File: src/rtl/mc_datapath.sv
// Multicycle 16-bit-instruction datapath with integrated sequencer and req/ack memory ports.
// Optional retired-instruction counter enabled by MC_DATAPATH_PERF_CNT_EN.
//
// state    | meaning
// ---------+---------------------------------------------------------------
// S_FETCH  | ireq high, wait for iack, latch IR, PC += 2
// S_DECODE | read rs/rt into A/B; resolve halt, j and illegal opcodes
// S_EXEC   | ALU / address into ALUOut; resolve beq
// S_MEM    | dreq high until dack; sw retires, lw latches MDR
// S_WB     | write ALUOut or MDR to the register file and retire
// S_HALT   | absorbing; only reset leaves
module mc_datapath #(
   parameter int                DWIDTH   = 8,
   parameter int                IWIDTH   = 16,
   parameter logic [DWIDTH-1:0] RESET_PC = '0
) (
   input  logic              clk,
   input  logic              reset,
   output logic [DWIDTH-1:0] iaddr,
   output logic              ireq,
   input  logic              iack,
   input  logic [IWIDTH-1:0] irdata,
   output logic [DWIDTH-1:0] daddr,
   output logic              dreq,
   output logic              dwe,
   output logic [DWIDTH-1:0] dwdata,
   input  logic              dack,
   input  logic [DWIDTH-1:0] drdata,
   output logic [DWIDTH-1:0] pc,
   output logic              retire,
   output logic              halted,
   output logic              illegal,
   output logic [31:0]       icount
);

   typedef enum logic [2:0] {
      S_FETCH,
      S_DECODE,
      S_EXEC,
      S_MEM,
      S_WB,
      S_HALT
   } state_t;

   localparam logic [3:0] OP_R    = 4'h0;
   localparam logic [3:0] OP_ADDI = 4'h1;
   localparam logic [3:0] OP_LW   = 4'h2;
   localparam logic [3:0] OP_SW   = 4'h3;
   localparam logic [3:0] OP_BEQ  = 4'h4;
   localparam logic [3:0] OP_J    = 4'h5;
   localparam logic [3:0] OP_HALT = 4'hF;

   state_t            state;
   logic [IWIDTH-1:0] ir;
   logic [DWIDTH-1:0] a, b, alu_out, mdr;
   logic [DWIDTH-1:0] rf [0:3];

   logic [3:0]        op;
   logic [1:0]        rs, rt, rd;
   logic [2:0]        funct;
   logic [DWIDTH-1:0] sext_imm;
   logic              legal;
   logic [DWIDTH-1:0] alu_res, exec_res, br_target, wb_val;
   logic [1:0]        wb_dst;

   assign op       = ir[15:12];
   assign rs       = ir[11:10];
   assign rt       = ir[9:8];
   assign rd       = ir[7:6];
   assign funct    = ir[2:0];
   assign sext_imm = DWIDTH'($signed(ir[7:0]));
   assign legal    = (op <= OP_J) || (op == OP_HALT);

   always_comb begin
      case (funct)
         3'd1:    alu_res = a - b;
         3'd2:    alu_res = a & b;
         3'd3:    alu_res = a | b;
         3'd4:    alu_res = DWIDTH'({$signed(a) < $signed(b)});
         default: alu_res = a + b;
      endcase
   end

   // pc already holds PC_fetched + 2 by the time EXEC runs
   assign exec_res  = (op == OP_R) ? alu_res : a + sext_imm;
   assign br_target = pc + (sext_imm << 1);
   assign wb_dst    = (op == OP_R) ? rd : rt;
   assign wb_val    = (op == OP_LW) ? mdr : alu_out;

   assign iaddr  = pc;
   assign ireq   = reset && (state == S_FETCH);
   assign dreq   = reset && (state == S_MEM);
   assign dwe    = dreq && (op == OP_SW);
   assign daddr  = alu_out;
   assign dwdata = b;
   assign halted = (state == S_HALT);

   always_comb begin
      retire = 1'b0;
      case (state)
         S_DECODE: retire = (op == OP_J) || !legal;
         S_EXEC:   retire = (op == OP_BEQ);
         S_MEM:    retire = dack && (op == OP_SW);
         S_WB:     retire = 1'b1;
         default:  retire = 1'b0;
      endcase
   end

   always_ff @(posedge clk or negedge reset) begin
      if (!reset) begin
         state   <= S_FETCH;
         pc      <= RESET_PC;
         ir      <= '0;
         a       <= '0;
         b       <= '0;
         alu_out <= '0;
         mdr     <= '0;
         illegal <= 1'b0;
         for (int i = 0; i < 4; i++) rf[i] <= '0;
      end else begin
         case (state)
            S_FETCH: begin
               if (iack) begin
                  ir    <= irdata;
                  pc    <= pc + DWIDTH'(2);
                  state <= S_DECODE;
               end
            end
            S_DECODE: begin
               a <= rf[rs];
               b <= rf[rt];
               if (op == OP_HALT) begin
                  state <= S_HALT;
               end else if (op == OP_J) begin
                  pc    <= DWIDTH'(ir[11:0]);
                  state <= S_FETCH;
               end else if (!legal) begin
                  illegal <= 1'b1;
                  state   <= S_FETCH;
               end else begin
                  state <= S_EXEC;
               end
            end
            S_EXEC: begin
               alu_out <= exec_res;
               if (op == OP_BEQ) begin
                  if (a == b) pc <= br_target;
                  state <= S_FETCH;
               end else if ((op == OP_LW) || (op == OP_SW)) begin
                  state <= S_MEM;
               end else begin
                  state <= S_WB;
               end
            end
            S_MEM: begin
               if (dack) begin
                  if (op == OP_SW) begin
                     state <= S_FETCH;
                  end else begin
                     mdr   <= drdata;
                     state <= S_WB;
                  end
               end
            end
            S_WB: begin
               if (wb_dst != 2'd0) rf[wb_dst] <= wb_val;
               state <= S_FETCH;
            end
            S_HALT:  state <= S_HALT;
            default: state <= S_FETCH;
         endcase
      end
   end

`ifdef MC_DATAPATH_PERF_CNT_EN
   logic [31:0] icount_q;

   always_ff @(posedge clk or negedge reset) begin
      if (!reset) icount_q <= '0;
      else if (retire) icount_q <= icount_q + 32'd1;
   end

   assign icount = icount_q;
`else
   assign icount = 32'd0;
`endif

endmodule

File: config.mk
export PLATFORM = asap7
export DESIGN_NAME = mc_datapath
export DESIGN_NICKNAME = d
export VERILOG_FILES = /design/src/rtl/mc_datapath.sv
export SDC_FILE = /design/constraint.sdc
export NUM_CORES = 1
export LEC_CHECK = 0
export ABC_AREA = 1
export BUFFER_PORTS_ARGS = -buffer_cell BUFx2_ASAP7_75t_R
export CORE_UTILIZATION = 29
export CORNER = TC
export CTS_CLUSTER_DIAMETER = 15
export DETAILED_ROUTE_END_ITERATION = 6
export HOLD_SLACK_MARGIN = 6.0
export SLEW_MARGIN = 20
export SYNTH_ARGS = -nofsm -noshare
export SYNTH_HDL_FRONTEND = slang
export SYNTH_SLANG_ARGS = --single-unit
File: constraint.sdc
# times in ps, capacitances in fF
create_clock -name clk -period 590 [get_ports clk]
set_clock_uncertainty 5 [all_clocks]
set_input_delay 118 -clock clk [delete_from_list [all_inputs] [get_ports clk]]
set_output_delay 118 -clock clk [all_outputs]
set_load 0.5 [all_outputs]
==> results of run 1 <==
power groups by stage:
stage	clock network (uW)	logic [uW]	registers, uW
4_1_cts	97.3	891	375
3_3_place_gp	0	887	380
6_report	96.0	885	375
2_1_floorplan	0	806	350
3_5_place_dp	0	889	381
5_1_grt	103	936	382
per-layer routing:
layer	vias to the layer above	global-route usage	part of all wire
M1	2436	-	-
M6	0	0	0
M3	324	0.121	0.47
M4	69	0.0173	0.085
M2	3553	0.153	0.41
M5	0	0.0156	0.029
M7	-	0	0
final cells by class:
type                    instances  share of cell area
multi-input cells             465               0.483
inverters                     102              0.0465
well taps                     130              0.0378
clock buffers                  10             0.00987
flip-flops and latches         84               0.317
clock inverters                 5             0.00465
tie cells                     116              0.0505
repair buffers                 69              0.0507
sequential cells by signal, summed over array words and instances (netlist names):
name	count
rf	24
ir	16
iaddr	8
illegal	1
dwdata	8
a	8
mdr	8
daddr	8
state	3
critical path: stages, from the launching register on:
cell         delay (ps)
DFFASRHQNx1          95
NAND2x2              36
NOR2x1               67
AO21x1               40
OR3x1                28
BUFx2                19
through the flow:
stage	utilization	area, um^2	setup WS, ps
6_report	0.325	100	112
5_1_grt	0.325	100	97.9
4_1_cts	0.325	100	112
3_5_place_dp	0.320	99.0	122
3_3_place_gp	0.320	99.0	127
2_1_floorplan	-	95.4	130
path summary, 6_finish.rpt:
path	slack (ps)	startpoint	endpoint
min	54	daddr[2]	daddr[2]
max	112	state[2]	retire
min in group asynchronous	65	reset	ir[15]
max reg2reg	124	a[0]	daddr[7]
min reg2reg	54	daddr[2]	daddr[2]
max in group asynchronous	374	reset	rf[22]
cells in the final DEF, fill, tap and decap left out, types with 6 or more instances in the layout:
| cell type | instances |
|---|---|
| AND2x2 | 12 |
| AND3x1 | 27 |
| AO21x1 | 103 |
| AOI21x1 | 19 |
| AOI22x1 | 20 |
| BUFx2 | 66 |
| BUFx4 | 9 |
| DFFASRHQNx1 | 84 |
| FAx1 | 9 |
| INVx1 | 94 |
| NAND2x1 | 51 |
| NOR2x1 | 76 |
| OA21x2 | 61 |
| OAI21x1 | 22 |
| OR3x1 | 10 |
| TIEHIx1 | 84 |
| TIELOx1 | 32 |
| XNOR2x2 | 6 |
| XOR2x2 | 11 |
synthesized netlist by cell type (all sizes together):
master | n | area share
AOI211 | 1 | 0.0019
AO22 | 1 | 0.0015
OA211 | 2 | 0.0026
AOI21 | 19 | 0.025
OAI22 | 1 | 0.0016
AO32 | 1 | 0.0013
OA21 | 61 | 0.069
AND3 | 27 | 0.026
INV | 102 | 0.052
AOI221 | 1 | 0.0023
NAND2 | 54 | 0.054
XNOR2 | 6 | 0.011
AO221 | 5 | 0.0081
XOR2 | 11 | 0.020
AOI22 | 20 | 0.032
BUF | 67 | 0.059
TIEHI | 1 | 0.00048
OR4 | 1 | 0.0011
MAJ | 4 | 0.0058
DFFASRHQN | 84 | 0.35
TIELO | 1 | 0.00048
FA | 9 | 0.020
AND2 | 17 | 0.020
NOR2 | 81 | 0.082
OR2 | 1 | 0.00097
OAI21 | 22 | 0.028
NAND3 | 5 | 0.010
NOR3 | 2 | 0.0035
AO21 | 103 | 0.10
OR3 | 10 | 0.0097
cells by family (layout without fill, tap and decap cells):
group / Yosys count / after routing / synth area share
xor gates and xnor gates: 17 / 17 / 0.0301
other: 2 / 116 / 0.000967
AOI/OAI and AO/OA: 237 / 237 / 0.273
DFF: 84 / 84 / 0.352
adders and majority gates: 13 / 13 / 0.0261
and+or+nand+nor: 198 / 198 / 0.207
buffers and inverters: 169 / 186 / 0.111
==> metrics.md, run 1 <==
| Metric | Value |
|---|---|
| Post-Layout Cell Count | ~980 |
| # H-tree levels | 3 |
| CTS Buffer Depth | 2 |
| Filler Cells Inserted | between 1500 and 2000 |
| Critical Path RT | ~470 ps |
| Largest fanout on the critical path | 16 |
| Dpl cells | between 900 and 1000 |
| Largest net degree at the start of global routing | 59 |
| # DRC | 0 |
| Via density | approximately 6.5 |
| Run status | finished clean |
| Final Setup Violations | 0 |
| Final Hold Fails | 0 |
| Hold crit path type | reg -> reg |
| M4 WL | approximately 170 um |
| Area of the die | between 300 and 400 um^2 |
| Grt ovf | 0 |
| RSZ-0062 raised after global routing | no |
| Synthesized area | 90.4 um^2 |
| PD cells | between 10000 and 15000 nW/um^2 |
| Final ANT Viol Nets | 0 |
| DRT Pass-1 Iters | 3 |
| Num rows | 65 |
| Syn avg cell area | 0.126 um^2 |
| Area growth syn-to-layout | 11.0% |
| CP startpoint kind | flop |
| Sw Ratio | 0.480 |
| Die height | 19.7 um |
| Total core area | a little over 300 um^2 |
| Routed WL | around 2000 um |
| Actual slew at the worst max-slew pin | about 190 ps |
| Clock sink total | 84 |
| Setup crit end kind | primary output |
| WL M3 | roughly 940 um |
| CTS tree | done |
| Internal power | between 700 and 800 uW |
| Tcrit/Tclk final | 0.810 |
| Seq/Total Area, Yosys | 0.352 |
| CTS resizes | 0 |
| Initial core utilization | 0.293 |
| Multi-input gate area | 48.5 um^2 |
| Final nets | approximately 900 |
| Clk pwr share | 0.071 |
| First-pass GRT wire length | 3080 um |
| Cts hold-fix bufs | 0 |
| Post-synthesis instance total | 720 |
| Share of total power in combinational logic | 0.653 |
| Sequential cell area | between 30 and 40 um^2 |
| M2 Wirelength | 816 um |
| CTS Buf Count | 9 |
| Input/output buffers | 65 |
| Vias in the first global route | between 5000 and 6000 |
| Final hold slack | between 50 and 60 ps |
| Relative slew slack | 0.410 |
| Final GP Congestion | 0.573 |
| Warnings from Yosys | 1 |
| Post-DP HPWL | ~1600 um |
| Slew Viols, Final | 0 |
| Via Count | 6382 |
| Routed len/inst | approximately 2.0 um |
| Diodes inserted | 0 |
| Synth unique cells | 40 |
| Clock-pin slew on the worst setup and hold paths | 28 ps |
| IO Pins | 98 |
| Hold Path Stages | 1 |
| Max Fclk | 2090 MHz |
| Sum Neg Setup Slack | 0 ps |
| Lkg Pwr | 0.0646 uW |
| Seq pwr share | 0.277 |
| CTS root buf | BUFx4 |
| Postcts setup bufs | 0 |
| Die X-Extent | between 15 and 20 um |
| Post-layout min period | 478 ps |
| IR drop worst, VDD | 0.00230 V |
| Max Cap Violations | 0 |
| All-layer global routing usage | 0.0628 |
| Final Total Pwr | roughly 1400 uW |
| FF-to-FF path depth | 13 |
| Number of synthesized register bits | 84 |
| Share of cells above drive strength 1 | 0.239 |
| Kind of critical path | reg -> out |
| Clock Latency Late Sink | ~66 ps |
| Critical path arrival | ~350 ps |
| Psw | roughly 650 uW |
| 1st-iter DRT viols | about 140 |
(Power assumes the default switching activity.)
==> run 2, diff against run 1 <==
clock period = 462 ps   (was 590 ps; I/O delays follow)
==> metrics.md, run 2 (synthesis gave the netlist of run 1 again) <==
| Metric | Value |
|---|---|
| Setup crit end kind | primary output |
| Run status | finished clean |
| Largest registers | rf (24), ir (16) |
| # DRC | 0 (unchanged) |
| CTS resizes | 0 (unchanged) |
| Kind of critical path | reg -> out |
| Largest register FFs | 24 (unchanged) |
| Post-layout min period | 437 ps |
| Grt ovf | 0 (unchanged) |
| Max Cap Violations | 0 (unchanged) |
| FF-to-FF path depth | 13 (unchanged) |
| Cts hold-fix bufs | 0 (unchanged) |
| Post-DP HPWL | 1620 um (+2.6%) |
| PD cells | 17400 nW/um^2 (+29%) |
| Tcrit/Tclk final | 0.947 |
| Input/output buffers | 65 (unchanged) |
| Largest fanout on the critical path | 15 (-1) |
| Routed WL | 2080 um (+4.9%) |
| Max Fclk | roughly 2300 MHz |
| Diodes inserted | 0 (unchanged) |
| Total core area | 309 um^2 (unchanged) |
| # H-tree levels | 3 (unchanged) |
| Actual slew at the worst max-slew pin | 229 ps (+40.0 ps) |
| Area of the die | 386 um^2 (unchanged) |
| Final ANT Viol Nets | 0 (unchanged) |
| Final nets | 893 (+1.0%) |
| DRT Pass-1 Iters | 4 (+1) |
| CTS tree | done |
| Final Hold Fails | 0 (unchanged) |
| Clock sink total | 84 (unchanged) |
| IR drop worst, VDD | 0.00293 V (+27%) |
| Die X-Extent | 19.7 um (unchanged) |
| Critical Path RT | 365 ps (-102 ps) |
| Area growth syn-to-layout | 11.9% |
| Largest net degree at the start of global routing | 67 (+14%) |
| Reg-to-Reg Start | a[0] |
| Most frequent cells in the layout | 103 x AO21x1, 94 x INVx1, 84 x DFFASRHQNx1, 84 x TIEHIx1, 76 x NOR2x1 |
| Relative slew slack | 0.285 (-0.125) |
| Sum Neg Setup Slack | 0 ps (unchanged) |
| CTS Buf Count | 9 (unchanged) |
| Hold crit path type | in -> async |
| Routed len/inst | 2.10 um (+3.9%) |
| All-layer global routing usage | 0.0661 (+0.00328) |
| Reg2Reg Setup Slack | 47 ps (-77 ps) |
| Clock Latency Late Sink | 66 ps (about the same) |
| Postcts setup bufs | 0 (unchanged) |
| Final Total Pwr | 1760 uW (+30%) |
| Final GP Congestion | 0.581 (+1.3%) |
| Biggest register | rf |
| Vias in the first global route | 5837 (+2.7%) |
| Worst setup path start | state[2] |
| Clock-pin slew on the worst setup and hold paths | 26 ps (about the same) |
| Ordered list of cells on the worst path | NAND2x2 > NOR2x1 > BUFx3 > AO21x1 > OR3x1 > BUFx2 |
| Slew Viols, Final | 0 (unchanged) |
| CTS Buffer Depth | 2 (unchanged) |
| CP startpoint kind | flop |
| First-pass GRT wire length | 3190 um (+3.7%) |
| CP max stage delay | 96 ps (about the same) |
| Leading cell type in the layout, fill and taps excluded | AO21x1 |
| Num rows | 65 (unchanged) |
| Via density | 6.66 (+2.4%) |
| Share of cells above drive strength 1 | 0.247 (+0.00797) |
| Reg-to-reg endpoint | daddr[7] |
| RSZ-0062 raised after global routing | no |
| Critical path arrival | 340 ps (-15 ps) |
| 1st-iter DRT viols | 108 (-24%) |
| Final Setup Violations | 0 (unchanged) |
| Initial core utilization | 0.293 (unchanged) |
| Filler Cells Inserted | 1536 (-0.45%) |
| Die height | 19.7 um (unchanged) |
| Lkg Pwr | 0.0656 uW (+1.7%) |
| CTS root buf | BUFx4 |
| Via Count | 6592 (+3.3%) |
| IO Pins | 98 (unchanged) |
| CP max stage cell | DFFASRHQNx1 |
run 2: metrics by stage:
step	util	std cells	hold WS (ps)	area (um^2)	worst slack (ps)
floorplan	-	834	49.6	95.4	1.85
global placement	0.323	975	52.5	99.7	49.5
detailed placement	0.323	975	53.3	99.7	45.4
CTS	0.328	990	30.8	101	22.5
global route	0.328	990	29.2	101	9.68
finish	0.328	990	30.5	101	24.7
run 2: power by group:
group | switching (uW) | leakage [uW] | internal (uW)
sequential | 122 | 0.0143 | 346
combinational | 644 | 0.0496 | 525
clock | 80.0 | 0.00171 | 43.2
run 2: how the worst max path moves through the flow:
stage	to	slack (ps)	cells past startpoint
CTS	retire	22	6
global placement	daddr[7]	49	13
finish	retire	25	6
floorplan	daddr[7]	2	15
detailed placement	daddr[7]	45	13
global route	retire	10	6
run 2: critical path, delay by kind of cell, from the launching register on:
kind / cells / cell delay [ps]
AOI/OAI and AO/OA: 1 / 29
buffers and inverters: 2 / 60
and+or+nand+nor: 3 / 87
DFF: 1 / 96
run 2: routing by layer:
metal | up-vias | routed length [um] | track usage
M4 | 69 | 174 | 0.0176
M5 | 0 | 65 | 0.0183
M6 | 0 | 0 | 0
M2 | 3700 | 858 | 0.158
M3 | 369 | 983 | 0.129
M7 | - | 0 | 0
M1 | 2454 | - | -
run 2: area by class of cell:
cell class	instances	area, um^2	share of cell area
Inverter	102	4.67	0.0461
Tap cell	130	3.79	0.0375
Sequential cell	84	31.8	0.315
Clock inverter	5	0.467	0.00461
Timing Repair Buffer	78	5.88	0.0581
Clock buffer	10	0.991	0.00980
Multi-Input combinational cell	465	48.5	0.479
Tie cell	116	5.07	0.0501
